File: src/rtl/div_pkg.sv
// Shared types and constants for the HI/LO divide controller.
// Combinational only: no state lives here.
// No flow control: definitions only.
package div_pkg;

  typedef enum logic [1:0] {
    IDLE   = 2'd0,
    LAUNCH = 2'd1,
    BUSY   = 2'd2
  } div_state_t;

  localparam int          DIV_W       = 32;
  localparam logic [31:0] DIV_ZERO_LO = 32'hFFFF_FFFF;

endpackage

File: src/rtl/hilo_regs.sv
// Architectural HI/LO register pair with an mt* write port and a divide-completion port.
// Writes land at the clock edge; hi/lo are read straight from the flops.
// No backpressure: completion overrides a same-cycle mt* write to the same register.
module hilo_regs
  import div_pkg::*;
#(
  parameter int W = DIV_W
) (
  input  logic         clk,
  input  logic         rst,
  input  logic         mthi_we,
  input  logic         mtlo_we,
  input  logic [W-1:0] wdata,
  input  logic         cpl_we,
  input  logic [W-1:0] cpl_hi,
  input  logic [W-1:0] cpl_lo,
  output logic [W-1:0] hi,
  output logic [W-1:0] lo
);

  // HI/LO update: divide completion wins over a move-to write in the same cycle
  always_ff @(posedge clk or negedge rst) begin
    if (!rst) begin
      hi <= '0;
      lo <= '0;
    end else if (cpl_we) begin
      hi <= cpl_hi;
      lo <= cpl_lo;
    end else begin
      if (mthi_we) hi <= wdata;
      if (mtlo_we) lo <= wdata;
    end
  end

endmodule

File: src/rtl/hilo_div_ctrl.sv
// Sequences the divide engine for DIV/DIVU and owns HI/LO; optional DIV_ZERO_BYPASS_EN short-circuits b==0.
// Latency: div_start at N+1 after accept; HI/LO and done one cycle after div_done (engine latency + 2).
// Backpressure: stall while a divide is in flight and any HI/LO access or new divide is requested; requests are dropped, not queued.
module hilo_div_ctrl
  import div_pkg::*;
#(
  parameter int W = DIV_W
) (
  input  logic         clk,
  input  logic         rst,
  input  logic         start,
  input  logic         signed_op,
  input  logic [W-1:0] a,
  input  logic [W-1:0] b,
  input  logic         mfhi,
  input  logic         mflo,
  input  logic         mthi,
  input  logic         mtlo,
  input  logic [W-1:0] wdata,
  output logic [W-1:0] hi,
  output logic [W-1:0] lo,
  output logic         stall,
  output logic         done,
  output logic         div_start,
  output logic         div_signed,
  output logic [W-1:0] div_a,
  output logic [W-1:0] div_b,
  input  logic         div_done,
  input  logic [W-1:0] div_q,
  input  logic [W-1:0] div_r
);

  div_state_t   state;
  logic         idle;
  logic         zero_byp;
  logic         cpl_we;
  logic [W-1:0] cpl_hi;
  logic [W-1:0] cpl_lo;

  assign idle = (state == IDLE);

  // A divide by zero either completes locally or goes to the engine like any other
`ifdef DIV_ZERO_BYPASS_EN
  assign zero_byp = idle & start & (b == '0);
`else
  assign zero_byp = 1'b0;
`endif

  // Any HI/LO touch or new divide must wait while the engine owns the result
  assign stall = ~idle & (start | mfhi | mflo | mthi | mtlo);

  // Completion source: engine result in BUSY, or the synthetic divide-by-zero result
  always_comb begin
    cpl_we = 1'b0;
    cpl_hi = div_r;
    cpl_lo = div_q;
    if (state == BUSY && div_done) begin
      cpl_we = 1'b1;
    end
    if (zero_byp) begin
      cpl_we = 1'b1;
      cpl_hi = a;
      cpl_lo = '1;
    end
  end

  // Controller FSM with registered launch/done pulses and latched operands
  always_ff @(posedge clk or negedge rst) begin
    if (!rst) begin
      state      <= IDLE;
      div_start  <= 1'b0;
      done       <= 1'b0;
      div_signed <= 1'b0;
      div_a      <= '0;
      div_b      <= '0;
    end else begin
      div_start <= 1'b0;
      done      <= 1'b0;
      case (state)
        IDLE: begin
          if (start) begin
            div_a      <= a;
            div_b      <= b;
            div_signed <= signed_op;
            if (zero_byp) begin
              done <= 1'b1;
            end else begin
              div_start <= 1'b1;
              state     <= LAUNCH;
            end
          end
        end
        LAUNCH: begin
          state <= BUSY;
        end
        BUSY: begin
          if (div_done) begin
            done  <= 1'b1;
            state <= IDLE;
          end
        end
        default: begin
          state <= IDLE;
        end
      endcase
    end
  end

  hilo_regs #(.W(W)) u_hilo_regs (
    .clk     (clk),
    .rst     (rst),
    .mthi_we (idle & mthi),
    .mtlo_we (idle & mtlo),
    .wdata   (wdata),
    .cpl_we  (cpl_we),
    .cpl_hi  (cpl_hi),
    .cpl_lo  (cpl_lo),
    .hi      (hi),
    .lo      (lo)
  );

endmodule
File: config.mk
export PLATFORM = ihp-sg13g2
export DESIGN_NAME = hilo_div_ctrl
export DESIGN_NICKNAME = d
export VERILOG_FILES = /design/src/rtl/div_pkg.sv /design/src/rtl/hilo_regs.sv /design/src/rtl/hilo_div_ctrl.sv
export SDC_FILE = /design/constraint.sdc
export NUM_CORES = 1
export LEC_CHECK = 0
export ABC_CLOCK_PERIOD_IN_PS = 2600
export BUFFER_PORTS_ARGS = -buffer_cell sg13g2_buf_2
export CELL_PAD_IN_SITES_DETAIL_PLACEMENT = 0
export CELL_PAD_IN_SITES_GLOBAL_PLACEMENT = 2
export CORE_MARGIN = 20
export CORE_UTILIZATION = 34
export CTS_CLUSTER_DIAMETER = 50
export DETAILED_ROUTE_END_ITERATION = 16
export GPL_TIMING_DRIVEN = 0
export MAX_ROUTING_LAYER = Metal4
export PLACE_DENSITY = 0.95
export SETUP_SLACK_MARGIN = 0.15
export SLEW_MARGIN = 10
export SYNTH_ARGS = -nofsm -noshare
export SYNTH_HDL_FRONTEND = slang
export SYNTH_SLANG_ARGS = --single-unit
File: constraint.sdc
create_clock -name clk -period 2.6 [get_ports clk]
set_input_delay 0.52 -clock clk [delete_from_list [all_inputs] [get_ports clk]]
set_output_delay 0.52 -clock clk [all_outputs]
set_load 0.01 [all_outputs]
==> results.txt, run 1 <==
* Outcome: complete, but fails checks
* Violated checks: fanout limit
* Routed wire per std cell: 36.2 um
- Area of all sequential standard cells: 0.00652 mm2
- The hold violation count in the final report is 0.
- Clock root cell: sg13g2_buf_8
- In the final layout, the share of cells above drive strength 1 is 39.8%.
- In this run the power spent charging and discharging nets is 2.59 mW.
- The slowest stage of the critical path belongs to the cell sg13g2_dfrbpq_1.
- Detailed-route wire length: 35.1 mm
* Number of diodes added for antenna fixing: 0
- The multi-input combinational cells in the finished layout cover a total of 0.00363 mm2.
- Site Rows: 47
- Critical Path RT: 2.08 ns
- Count of clock tree sinks: 133
- Maximum fanout count along the critical path: 8
* Crit share post-route: 82.5%
- Final weighted congestion in routability-driven placement: 0.723
* Portion of the post-synthesis area used by sequential elements: 58.4%
- Post-CTS setup buffer count: 0
- Number of buffers on the longest clock path: 3
* Via/cell ratio: 5.86
- In the final timing run, aggregate negative setup slack is 0 ns.
- The signal on the critical path passes through buf_8 > buf_1 > nor2_2 > buf_2 > buf_1 > buf_4 > buf_1 > a21oi_1 > buf_2.
- Minimum clock period after layout: 2.15 ns
- Number of buffers inserted by hold repair at cts: 0
- # port buffers: 297
- For this run, the number of Yosys warnings is 1.
- The tightest min-delay check is of the reg2reg type.
* Number of resized instances in the post-cts repair step: 0
- Clock Skews: 0.00664 ns
* Highest cell delay on the worst timing path: 0.18 ns
* Category of the worst setup path launch point: flop
* Cells after Synth: 552
* Netlist area before placement: 0.0112 mm2
- Mapped Nets: 721
- TritonCTS clock tree: built
* Max Cap Viol: 0
* Actual transition at the worst max-transition pin: 0.262 ns
- By instance count, the cell type seen most on the critical path is sg13g2_buf_1.
- The worst setup path is captured at a primary output.
- Headroom to the max-slew limit: 89.5%
- Setup violations remaining at the end of the flow were counted as 0.
* Number of synthesized register bits: 133
- Die boundary height: 221 um
- Static leakage power: 1140 nW
- The detailed router finished its first iteration with 213 violations.
* Number of buffers created by CTS: 49
* Post-synthesis to final-layout area growth: 42.2%
* Number of routed nets with antenna violations: 0
* Portion of total power attributed to the clock network: 26.0%
- Fin Hold WS: 0.289 ns
* Clock-pin slew reported for the worst setup and hold paths after clock tree synthesis: 0.03 ns
* Synthesized area divided by synthesized cell count: 20.2 um2
- After filler insertion, the fill cell instance count of the layout stands at 1858.
* Floorplan die area: 0.0489 mm2
- At the worst endpoint, the arrival time is 1.63 ns.
- Largest net degree at the start of global routing: 17
- Die Wd: 221 um
* Effective utilization at floorplan: 34.8%
* Setup repair after global routing missed its margin: no
- The floorplan step defined a core boundary enclosing 0.0321 mm2.
- In the final design database the tool counted 1135 nets.
- The synthesized netlist contains 21 unique library cells.
* Final routed DRC violation total: 0
- Clock latency reported for the late side of the worst-skew pair: 0.36 ns
* Total gr overflow: 0
* Share of power burned in combinational logic: 29.5%
* Global-route wire length before repair: 49.9 mm
- Cell-internal power: 7.40 mW
- Among all flip-flop cells after synthesis, the most frequent one is sg13g2_dfrbpq_1.
- The number of global-route vias before repair came to 6373.
- The number of antenna violations at the first check in global routing is 0.
- Number of max-fanout violations in the final report: 1
* Number of H-tree branching levels: 5
* Boundary pin count: 301
- Summed over all nets, the half-perimeter wirelength after detailed placement is 28.8 mm.
- In this run the power density over the cells is 630 mW/mm2.
- IR analysis of the VDD net gives a maximum drop of 9.95 mV.
- Global routing consumed, over all layers together, 12.9% of the routing resources.
- Crit Path Class: reg2out
- Slew Viols, Final: 0
* Part of the total power dissipated in sequential elements: 44.6%
- Switching power share of the total: 25.9%
* Max Fclk: 466 MHz
- Number of search-and-repair iterations in the first detailed-routing pass: 4
- The flow inserted 0 tap cells.
- Vias after detailed routing: 5680
[power by group through the flow]
stage                     Sequential [mW]  Clock [mW]  Combinational, mW
after floorplan                      4.63           0               1.30
after global placement               4.44           0               2.83
after detailed placement             4.46           0               2.96
after CTS                            4.45        2.62               2.97
after global routing                 4.53        2.73               3.20
final                                4.45        2.59               2.94
[path summary, 6_finish.rpt]
kind,from,to,slack (ns),cells after the start
setup / recovery,state[1]$_DFFE_PN0P_,stall,0.45,9
hold / removal,u_hilo_regs.hi[29]$_DFFE_PN0P_,u_hilo_regs.hi[29]$_DFFE_PN0P_,0.29,2
setup reg to reg,state[1]$_DFFE_PN0P_,div_b[21]$_DFFE_PN0P_,0.85,10
hold reg to reg,u_hilo_regs.hi[29]$_DFFE_PN0P_,u_hilo_regs.hi[29]$_DFFE_PN0P_,0.29,2
max in group asynchronous,rst,div_a[31]$_DFFE_PN0P_,1.27,5
min in group asynchronous,rst,div_signed$_DFFE_PN0P_,0.48,2
[metal layers]
metal / wire (um) / GRT usage (%) / vias up
Metal1: - / - / 2871
Metal3: 17400 / 16.4 / 115
Metal4: 949 / 0.136 / 0
Metal5: 0 / - / -
Metal2: 16700 / 21.2 / 2694
[cell usage after synthesis, types with 2 or more instances]
cell type,number,area [um2]
sg13g2_buf_8,8,189
sg13g2_buf_4,9,131
sg13g2_nand2b_1,2,18.1
sg13g2_a21o_1,4,50.8
sg13g2_mux2_1,66,1200
sg13g2_inv_1,67,365
sg13g2_buf_2,19,172
sg13g2_a22oi_1,85,922
sg13g2_nand3b_1,37,470
sg13g2_o21ai_1,62,562
sg13g2_nand3_1,10,90.7
sg13g2_dfrbpq_1,133,6520
sg13g2_buf_1,14,102
sg13g2_nand2_1,2,14.5
sg13g2_nor2_2,2,21.8
sg13g2_and2_1,27,245
[final cells by class]
| cell class | instances | area share, % |
|---|---|---|
| sequential | 133 | 41.1 |
| multi-input combinational | 300 | 22.9 |
| timing repair buffer | 363 | 20.0 |
| clock buffer | 49 | 9.49 |
| buffer | 51 | 4.03 |
| inverter | 68 | 2.35 |
| clock inverter | 5 | 0.172 |
[placed cells by master, fill, tap and decap left out]
master | synthesis | routed
sg13g2_buf_16 | 1 | 17
sg13g2_nand3b_1 | 37 | 37
sg13g2_a21oi_1 | 1 | 1
sg13g2_nand2b_1 | 2 | 2
sg13g2_dfrbpq_1 | 133 | 133
sg13g2_nand2_1 | 2 | 2
sg13g2_or2_1 | 1 | 1
sg13g2_a21o_1 | 4 | 4
sg13g2_nor4_1 | 1 | 1
sg13g2_a22oi_1 | 85 | 85
sg13g2_and2_1 | 27 | 27
sg13g2_o21ai_1 | 62 | 62
sg13g2_nand3_1 | 10 | 10
sg13g2_nor2_2 | 2 | 2
sg13g2_inv_2 | 1 | 1
sg13g2_buf_1 | 14 | 80
sg13g2_mux2_1 | 66 | 66
sg13g2_buf_4 | 9 | 9
sg13g2_buf_2 | 19 | 316
sg13g2_inv_1 | 67 | 72
sg13g2_buf_8 | 8 | 41
[sequential cells by signal, summed over array words and instances (netlist names)]
signal,count
div_a,32
div_b,32
div_signed,1
div_start,1
done,1
state,2
u_hilo_regs.hi,32
u_hilo_regs.lo,32
[critical path: cells and delay by family, from the launching register on]
kind | cells | cell delay, ns
DFF | 1 | 0.18
buffers and inverters | 7 | 0.92
and+or+nand+nor | 1 | 0.10
AOI/OAI and AO/OA | 1 | 0.07
[per-stage QoR]
stage          std cells  power (mW)  setup slack [ns]  utilization [%]  cell area (um2)
6_report             969        9.99             0.454             49.5            15900
5_1_grt              969        10.4             0.347             49.5            15900
4_1_cts              969        10.0             0.456             49.5            15900
3_5_place_dp         915        7.42             0.716             44.7            14300
3_3_place_gp         849        7.27             0.157             43.2            13800
2_1_floorplan        552        5.93              1.09                -            11200
[kinds of logic after synthesis]
group | count (synthesis) | synth area share [%]
AOI/OAI and AO/OA | 152 | 13.9
DFF | 133 | 58.4
and+or+nand+nor | 82 | 7.89
muxes | 66 | 10.7
buffers and inverters | 119 | 9.07
Note: power is estimated with default switching activity, not from simulation.
==> run 2, diff against run 1 <==
--- a/config.mk
+++ b/config.mk
@@ -5,17 +5,18 @@
 export SDC_FILE = /design/constraint.sdc
 export NUM_CORES = 1
 export LEC_CHECK = 0
-export ABC_CLOCK_PERIOD_IN_PS = 2600
+export ABC_AREA = 1
+export ABC_CLOCK_PERIOD_IN_PS = 1950
 export BUFFER_PORTS_ARGS = -buffer_cell sg13g2_buf_2
 export CELL_PAD_IN_SITES_DETAIL_PLACEMENT = 0
 export CELL_PAD_IN_SITES_GLOBAL_PLACEMENT = 2
 export CORE_MARGIN = 20
-export CORE_UTILIZATION = 34
+export CORE_UTILIZATION = 28
 export CTS_CLUSTER_DIAMETER = 50
 export DETAILED_ROUTE_END_ITERATION = 16
 export GPL_TIMING_DRIVEN = 0
 export MAX_ROUTING_LAYER = Metal4
-export PLACE_DENSITY = 0.95
+export PLACE_DENSITY = 0.87
 export SETUP_SLACK_MARGIN = 0.15
 export SLEW_MARGIN = 10
 export SYNTH_ARGS = -nofsm -noshare
==> constraint.sdc (replaced) <==
create_clock -name clk -period 1.95 [get_ports clk]
set_input_delay 0.39 -clock clk [delete_from_list [all_inputs] [get_ports clk]]
set_output_delay 0.39 -clock clk [all_outputs]
set_load 0.01 [all_outputs]
==> run 2 against run 1 <==
Effect of this change: largest power group unchanged; synthesized cell count is 5.4% higher; critical endpoint is now div_a[20]$_DFFE_PN0P_; total power increased by 32%; first-iteration DRC count decreased by 14%; the run still ends with fanout limit unresolved; clock skew is 0.0016 ns lower; combinational power is 27% higher.
==> results.txt, run 2 <==
- The number of tap cells added at floorplan came to 0 (unchanged).
- The startpoint type of the worst setup path is a flop (unchanged).
* Number of synthesized register bits: 133 (unchanged)
* Least setup slack across all paths after layout: 0.382 ns (was 0.454 ns)
* Worst-case vdd ir drop: 15.4 mV (was 9.95 mV)
- Dominant combinational cell family by area after synthesis: simple AND/OR/NAND/NOR gates (was compound AO/OA/AOI/OAI gates)
- The clock insertion delay at the later pin of the skew report is 0.36 ns (about the same).
- The largest net degree at the start of global routing is 17 (unchanged).
- Most repeated cell in the gate-level netlist after synthesis: sg13g2_nand2_1 (was sg13g2_dfrbpq_1)
* Site Rows: 51 (was 47)
* Synth unique cells: 22 (was 21)
- The relative area change from synthesis to final layout is 42.3% (was 42.2%).
- Max Cap Viol: 0 (unchanged)
* Switching power: 3.38 mW (was 2.59 mW)
- Die boundary height: 238 um (was 221 um)
* Most used cells in the layout excluding fill and tap cells: sg13g2_buf_2, sg13g2_nand2_1, sg13g2_dfrbpq_1 (was sg13g2_buf_2, sg13g2_dfrbpq_1, sg13g2_a22oi_1)
- In the finished design, the share of the clock period the worst path needs comes to 80.4%.
- The cell count after placement is 939 (was 915).
- The core region area is 0.0382 mm2 (was 0.0321 mm2).
* Category of cells accounting for the largest share of critical-path delay: buffers and inverters (unchanged)
- The Metal2 layer wirelength in the final routing came to 17.3 mm (was 16.7 mm).
- The sink count of the clock tree came to 133 (unchanged).
* Max Fclk: 638 MHz
* Portion of total power attributed to the clock network: 26.4% (was 26.0%)
- TritonCTS clock tree: built (unchanged)
* Count of filler cells inserted in the layout: 2384 (was 1858)
- The residual overflow from global routing is 0 (unchanged).
- Violated checks: fanout limit (unchanged).
* Portion of the post-synthesis area used by sequential elements: 59.1% (was 58.4%)
- The hold violation count in the final report is 0 (unchanged).
- Critical path, cell by cell: nor2_2 > nand2_1 > buf_4 > buf_8 > buf_1 > buf_8 > buf_1 > mux2_1 (was buf_8 > buf_1 > nor2_2 > buf_2 > buf_1 > buf_4 > buf_1 > a21oi_1 > buf_2)
- The total routing resource utilization after global routing came to 11.7% (was 12.9%).
- The final routed DRC violation total was 0 (unchanged).
- The fraction of final layout cells sized beyond drive strength 1 came to 39.8% (about the same).
* Cell-internal power: 9.79 mW (was 7.40 mW)
* Final core utilization: 41.1% (was 49.5%)
* Vias after detailed routing: 5361 (was 5680)
* Cells after Synth: 582 (was 552)
- Floorplan die area: 0.0569 mm2 (was 0.0489 mm2)
- Class of the most critical hold timing path: in2reg (was reg2reg)
* Effective utilization at floorplan: 28.9% (was 34.8%)
* Boundary pin count: 301 (unchanged)
- Largest cells by area after synthesis: sg13g2_dfrbpq_1, sg13g2_nand2_1, sg13g2_mux2_1 (was sg13g2_dfrbpq_1, sg13g2_mux2_1, sg13g2_a22oi_1)
- Number of diodes added for antenna fixing: 0 (unchanged)
* Part of the total power dissipated in sequential elements: 45.2% (was 44.6%)
* Switching power share of the total: 25.6% (was 25.9%)
* Detailed-route wire length: 36.8 mm (was 35.1 mm)
* Number of global-route vias before repair: 6097 (was 6373)
* Number of routed nets with antenna violations: 0 (unchanged)
- Multiplexer area fraction after synthesis: 10.7% (about the same)
- Post-CTS setup buffer count: 0 (unchanged)
* Crit Path Class: reg2reg (was reg2out)
- The number of buffers on the longest clock path was 3 (unchanged).
* Number of resized instances in the post-cts repair step: 0 (unchanged)
- The iteration count of the initial detailed-routing pass came to 4 (unchanged).
- Main flop type after synthesis: sg13g2_dfrbpq_1 (unchanged)
- Crit end category: flop (was primary output)
- Top cell type by total area after synthesis: sg13g2_dfrbpq_1 (unchanged)
* Half-perimeter wire length of the detailed placement result: 30.4 mm (was 28.8 mm)
* Sum of Metal4 wire segment lengths after detailed routing: 458 um (was 949 um)
- Highest routing layer actually used: Metal4 (unchanged)
- The number of buffers added by the clock tree synthesis step is 49 (unchanged).
- Headroom to the max-slew limit: 88.2% (was 89.5%)
* Buf/Inv on CP: 5 (was 7)
* Share of the synthesized area in the top cell type: 59.1% (was 58.4%)
* Share of power burned in combinational logic: 28.4% (was 29.5%)
- Post-synthesis simple-gate area fraction: 24.3% (was 7.89%)
- The power per standard cell area was 839 mW/mm2 (was 630 mW/mm2).
* Static leakage power: 1520 nW (was 1140 nW)
- Via/cell ratio: 5.40 (was 5.86)
- Total Neg Setup Slack: 0 ns (unchanged)
* # port buffers: 300 (was 297)
- Critical Path RT: 2.19 ns (was 2.08 ns)
- Antenna violations before repair: 0 (unchanged)
* Setup slack on the worst flop-to-flop path: 0.38 ns (was 0.85 ns)
- Overall Power: 13.2 mW (was 9.99 mW)
- The number of buffers inserted by hold repair at cts was 0 (unchanged).
- The horizontal die dimension was 238 um (was 221 um).
- Clock-pin slew reported for the worst setup and hold paths after clock tree synthesis: 0.03 ns (about the same)
- Outcome: complete, but fails checks (unchanged)
* Maximum fanout count along the critical path: 8 (unchanged)
- Counting I/O delays and the setup requirement, the final critical path takes 1.57 ns.
- The wire length per cell after detailed routing came to 37.1 um (was 36.2 um).
- The first-pass GRT wire length came to 51.6 mm (was 49.9 mm).
- Clock Skews: 0.00500 ns (was 0.00664 ns)
- The count of final setup violators was 0 (unchanged).
- The total number of nets in the final design came to 1159 (was 1135).
* Number of max-fanout violations in the final report: 1 (unchanged)
- Setup repair after global routing missed its margin: no (unchanged).
* Metal3 routed WL: 19.1 mm (was 17.4 mm)
- The arrival time reported for the critical path endpoint came to 1.81 ns (was 1.63 ns).
- Mapped Nets: 751 (was 721)
- Critical Path Slowest Stage Cell: sg13g2_buf_1 (was sg13g2_dfrbpq_1)
- Slew Viols, Final: 0 (unchanged)
- The yosys synthesis warning count is 1 (unchanged).
- The delay of the slowest cell on the worst path came to 0.25 ns (was 0.18 ns).
* Number of DRC markers after the initial detailed-route iteration: 183 (was 213)
- The average cell area after synthesis came to 18.9 um2 (was 20.2 um2).
- The xor/xnor cell area share of the yosys netlist is 0% (unchanged).
* Non-filler instance count after layout: 993 (was 969)
- The CTS H-tree depth is 5 (unchanged).
* Most common library cells after synthesis: sg13g2_nand2_1, sg13g2_dfrbpq_1, sg13g2_mux2_1 (was sg13g2_dfrbpq_1, sg13g2_a22oi_1, sg13g2_inv_1)
- The root buffer cell is sg13g2_buf_8 (unchanged).
* Worst slack, placed: 0.176 ns (was 0.716 ns)
* Final weighted congestion in routability-driven placement: 0.804 (was 0.723)
- Most frequent standard cell in the layout excluding fill and tap cells: sg13g2_buf_2 (unchanged)
- Synthesized-area fraction occupied by ao, oa, aoi and oai cells: 0.247% (was 13.9%)
* Actual transition at the worst max-transition pin: 0.295 ns (was 0.262 ns)
* Netlist area before placement: 0.0110 mm2 (was 0.0112 mm2)
==> run 2: changes by cell type after synthesis, sizes merged, moves of 2 or more <==
cell | before | now
a21o | 4 | 0
a22oi | 85 | 0
and2 | 27 | 0
buf | 51 | 36
inv | 68 | 8
nand2 | 2 | 255
nand3 | 10 | 50
nand3b | 37 | 0
nand4 | 0 | 20
nor2 | 2 | 4
nor2b | 0 | 4
o21ai | 62 | 1
==> run 2: per-layer routing <==
| layer | track usage, % | up-vias |
|---|---|---|
| Metal3 | 15.6 | 46 |
| Metal4 | 0 | 0 |
| Metal2 | 18.5 | 2474 |
| Metal1 | - | 2841 |
| Metal5 | - | - |
==> run 2: cell type report <==
cell class                      count  area (um2)  share of cell area (%)
Clock buffer                       49        1500                    9.58
Buffer                             36         557                    3.55
Clock inverter                      5        27.2                   0.173
Sequential cell                   133        6520                    41.5
Multi-Input combinational cell    405        3880                    24.7
Timing Repair Buffer              357        3140                    20.0
Inverter                            8        74.4                   0.474
==> run 2: worst paths after layout <==
check / from / end / cells after the start
max: state[1]$_DFFE_PN0P_ / div_a[20]$_DFFE_PN0P_ / 8
min: b[26] / div_b[26]$_DFFE_PN0P_ / 2
max reg2reg: state[1]$_DFFE_PN0P_ / div_a[20]$_DFFE_PN0P_ / 8
min reg2reg: u_hilo_regs.hi[10]$_DFFE_PN0P_ / u_hilo_regs.hi[10]$_DFFE_PN0P_ / 2
max in group asynchronous: rst / div_a[27]$_DFFE_PN0P_ / 6
min in group asynchronous: rst / u_hilo_regs.lo[31]$_DFFE_PN0P_ / 3
==> run 2: power by group through the flow <==
stage / Sequential, mW / Clock [mW] / Combinational (mW)
detailed placement: 5.96 / 0 / 3.84
global route: 6.07 / 3.66 / 4.10
floorplan: 6.18 / 0 / 1.64
global placement: 5.98 / 0 / 3.63
finish: 5.96 / 3.47 / 3.74
CTS: 5.97 / 3.52 / 3.82
==> run 2: stage by stage <==
stage / hold WS (ns) / cell area [um2]
6_report: 0.215 / 15700
5_1_grt: 0.175 / 15700
4_1_cts: 0.176 / 15700
3_5_place_dp: 0.282 / 14200
3_3_place_gp: 0.280 / 13700
2_1_floorplan: 0.295 / 11000
==> run 2: kinds of logic after synthesis <==
| family | after synthesis |
|---|---|
| and+or+nand+nor | 337 |
| DFF | 133 |
| muxes | 65 |
| buffers and inverters | 44 |
| AOI/OAI and AO/OA | 3 |
==> run 3, diff against run 2 <==
--- a/config.mk
+++ b/config.mk
@@ -6,17 +6,17 @@
 export NUM_CORES = 1
 export LEC_CHECK = 0
 export ABC_AREA = 1
-export ABC_CLOCK_PERIOD_IN_PS = 1950
+export ABC_CLOCK_PERIOD_IN_PS = 1600
 export BUFFER_PORTS_ARGS = -buffer_cell sg13g2_buf_2
 export CELL_PAD_IN_SITES_DETAIL_PLACEMENT = 0
 export CELL_PAD_IN_SITES_GLOBAL_PLACEMENT = 2
 export CORE_MARGIN = 20
-export CORE_UTILIZATION = 28
+export CORE_UTILIZATION = 31
 export CTS_CLUSTER_DIAMETER = 50
 export DETAILED_ROUTE_END_ITERATION = 16
 export GPL_TIMING_DRIVEN = 0
 export MAX_ROUTING_LAYER = Metal4
-export PLACE_DENSITY = 0.87
+export PLACE_DENSITY = 0.91
 export SETUP_SLACK_MARGIN = 0.15
 export SLEW_MARGIN = 10
 export SYNTH_ARGS = -nofsm -noshare
==> constraint.sdc (replaced) <==
create_clock -name clk -period 1.6 [get_ports clk]
set_input_delay 0.32 -clock clk [delete_from_list [all_inputs] [get_ports clk]]
set_output_delay 0.32 -clock clk [all_outputs]
set_load 0.01 [all_outputs]
==> run 3 against run 2 <==
Effect of this change: the run still ends with fanout limit unresolved; sequential share of layout area fell by 0.096 points; via count grew 1.9%; design area grew 0.23%; global-route usage increased by 0.88 points; sequential power up 22%; combinational power is 23% higher; register-to-register slack worse by 0.11 ns; clock power is 22% higher; total power increased by 22%; routed wire length is 1.4% lower; largest cell class unchanged.
==> results.txt, run 3 (same netlist as run 2, synthesis figures left out) <==
- The wire length per cell after detailed routing was 36.5 um (was 37.1 um).
* Static leakage power: 1320 nW (was 1520 nW)
- Share of final-layout standard cells stronger than drive strength 1: 41.5% (was 39.8%)
- The number of buffers inserted by hold repair at cts was 0 (unchanged).
- The full die area was 0.0523 mm2 (was 0.0569 mm2).
* Worst slack, placed: -0.210 ns (was 0.176 ns)
* Die Wd: 229 um (was 238 um)
- The number of tap cells added at floorplan came to 0 (unchanged).
- The number of placement rows was 49 (was 51).
- Non-filler instance count after layout: 993 (unchanged)
* Clock latency reported for the late side of the worst-skew pair: 0.37 ns (was 0.36 ns)
- The number of global-route vias before repair is 6036 (was 6097).
* Portion of total power attributed to the clock network: 26.2% (was 26.4%)
* Crit Path Class: in2out (was reg2reg)
* Aggregate global-route resource usage: 12.6% (was 11.7%)
* Metal3 layer usage reported by global route: 16.2% (was 15.6%)
* Count of clock tree sinks: 133 (unchanged)
- Crit share post-route: 84.9%
- Number of H-tree branching levels: 5 (unchanged)
- The slack of the critical path came to 0.242 ns (was 0.382 ns).
* Most utilized layer in the global route result: Metal2 (unchanged)
* Post-synthesis to final-layout area growth: 42.6% (was 42.3%)
- # port buffers: 300 (unchanged)
- The part of the total power dissipated in combinational logic came to 28.6% (was 28.4%).
- The power per standard cell area came to 1020 mW/mm2 (was 839 mW/mm2).
- The sum of routed wire length over all layers came to 36.3 mm (was 36.8 mm).
* DP Cell Count: 939 (unchanged)
- Post-layout net count: 1159 (unchanged)
- The measured slew at the worst slew-check pin is 0.341 ns (was 0.295 ns).
* Clock root cell: sg13g2_buf_8 (unchanged)
- Number of failing hold endpoints at the final stage: 0 (unchanged)
- Number of resized instances in the post-cts repair step: 6 (was 0)
- Metal2 routing resource usage after global routing: 20.7% (was 18.5%)
- Minimum clock period after layout: 1.36 ns
* Die boundary height: 229 um (was 238 um)
- The number of buffers added by the clock tree synthesis step came to 49 (unchanged).
* Critical Path RT: 1.28 ns (was 2.19 ns)
- Number of diodes added for antenna fixing: 0 (unchanged)
- Part of the total power dissipated in sequential elements: 45.2% (about the same)
- The startpoint type of the worst setup path is an input pin (was flop).
* Total gr overflow: 0 (unchanged)
- The number of pins exceeding their max-slew limit in the final report came to 0 (unchanged).
- Number of search-and-repair iterations in the first detailed-routing pass: 4 (unchanged)
* Final routed DRC violation total: 0 (unchanged)
- Cell-internal power: 12.0 mW (was 9.79 mW)
- The switching share of power is 25.8% (was 25.6%).
- The worst slew margin relative to its limit was 86.4% (was 88.2%).
* Number of buffers on the longest clock path: 3 (unchanged)
- Number of DRC markers after the initial detailed-route iteration: 164 (was 183)
- Vias after detailed routing: 5462 (was 5361)
- Setup repair after global routing missed its margin: no (unchanged).
- The starting density of the core is 31.6% (was 28.9%).
* Most frequent standard cell in the layout excluding fill and tap cells: sg13g2_buf_2 (unchanged)
* Half-perimeter wire length of the detailed placement result: 30.0 mm (was 30.4 mm)
- TritonCTS clock tree: built (unchanged)
* Clock Skews: 0.00536 ns (was 0.00500 ns)
* Class of the most critical hold timing path: in2reg (unchanged)
* Outcome: complete, but fails checks (unchanged)
- The element type at the critical path end was a primary output (was flop).
- The Metal4 routing resource usage after global routing came to 0% (unchanged).
- The arrival time reported for the critical path endpoint was 1.04 ns (was 1.81 ns).
- For this run, the top clock speed supported by timing is 736 MHz.
* Post-CTS setup buffer count: 0 (unchanged)
- Number of max-fanout violations in the final report: 1 (unchanged)
- The worst ir drop on vdd was 20.5 mV (was 15.4 mV).
* Largest net degree at the start of global routing: 17 (unchanged)
- Via/cell ratio: 5.50 (was 5.40)
- Violated checks: fanout limit (unchanged)
- The count of final setup violators was 0 (unchanged).
- Global-route wire length before repair: 50.3 mm (was 51.6 mm)
* Antenna violations before repair: 0 (unchanged)
* Core region area: 0.0349 mm2 (was 0.0382 mm2)
- The clock-pin slew on the worst setup and hold paths came to 0.02 ns (was 0.03 ns).
- Most used cells in the layout excluding fill and tap cells: sg13g2_buf_2, sg13g2_nand2_1, sg13g2_dfrbpq_1 (unchanged).
- Max Cap Viol: 0 (unchanged)
- Switching power: 4.16 mW (was 3.38 mW)
- Number of routed nets with antenna violations: 0 (unchanged)
- Boundary pin count: 301 (unchanged)
- The placer's final routability congestion estimate is 0.789 (was 0.804).
- Maximum fanout count along the critical path: 8 (unchanged)
-- run 3: cell count changes in the layout (fill, tap and decap cells not counted) --
cell,before,now
sg13g2_buf_1,66,50
sg13g2_buf_2,304,320
sg13g2_nor3_1,1,0
sg13g2_nor3_2,0,1
-- run 3: power by group through the flow --
stage	Combinational [mW]	Sequential, mW	Clock [mW]
6_report	4.61	7.29	4.23
5_1_grt	5.03	7.41	4.44
4_1_cts	4.66	7.29	4.27
3_5_place_dp	4.67	7.27	0
3_3_place_gp	4.41	7.27	0
2_1_floorplan	1.99	7.53	0
-- run 3: final timing paths --
| kind | from | endpoint | slack [ns] | cells past startpoint |
|---|---|---|---|---|
| worst max-delay path | mthi | stall | 0.24 | 6 |
| worst min-delay path | b[26] | div_b[26]$_DFFE_PN0P_ | 0.14 | 2 |
| worst max register to register | state[0]$_DFFE_PN0P_ | div_a[6]$_DFFE_PN0P_ | 0.27 | 8 |
| worst min register to register | u_hilo_regs.lo[31]$_DFFE_PN0P_ | u_hilo_regs.lo[31]$_DFFE_PN0P_ | 0.29 | 2 |
| max in group asynchronous | rst | div_a[18]$_DFFE_PN0P_ | 0.25 | 6 |
| min in group asynchronous | rst | u_hilo_regs.lo[26]$_DFFE_PN0P_ | 0.48 | 3 |
-- run 3: layout make-up --
class / count / area (um2)
Timing Repair Buffer: 357 / 3160
Clock buffer: 49 / 1500
Multi-Input combinational cell: 405 / 3890
Buffer: 36 / 557
Clock inverter: 5 / 27.2
Inverter: 8 / 74.4
Fill cell: 2103 / 19100
Sequential cell: 133 / 6520
-- run 3: routing by layer --
layer / vias to the layer above / wire, um
Metal1: 2838 / -
Metal2: 2546 / 17700
Metal3: 78 / 18000
Metal4: 0 / 534
Metal5: - / 0
-- run 3: stage by stage --
| step | utilization, % | instance area [um2] | TNS [ns] | power (mW) | hold WS [ns] |
|---|---|---|---|---|---|
| after floorplan | - | 11000 | 0 | 9.53 | 0.295 |
| after global placement | 39.5 | 13700 | -84.37 | 11.7 | 0.280 |
| after detailed placement | 40.6 | 14200 | -1.95 | 11.9 | 0.285 |
| after CTS | 45.1 | 15700 | 0 | 16.2 | 0.121 |
| after global routing | 45.1 | 15700 | 0 | 16.9 | 0.107 |
| final | 45.1 | 15700 | 0 | 16.1 | 0.143 |
-- run 3: worst max-delay path, cell delays in order --
cell	delay [ns]
sg13g2_buf_2	0.07
sg13g2_buf_1	0.10
sg13g2_buf_2	0.15
sg13g2_nor3_2	0.17
sg13g2_a21oi_1	0.12
sg13g2_buf_2	0.11
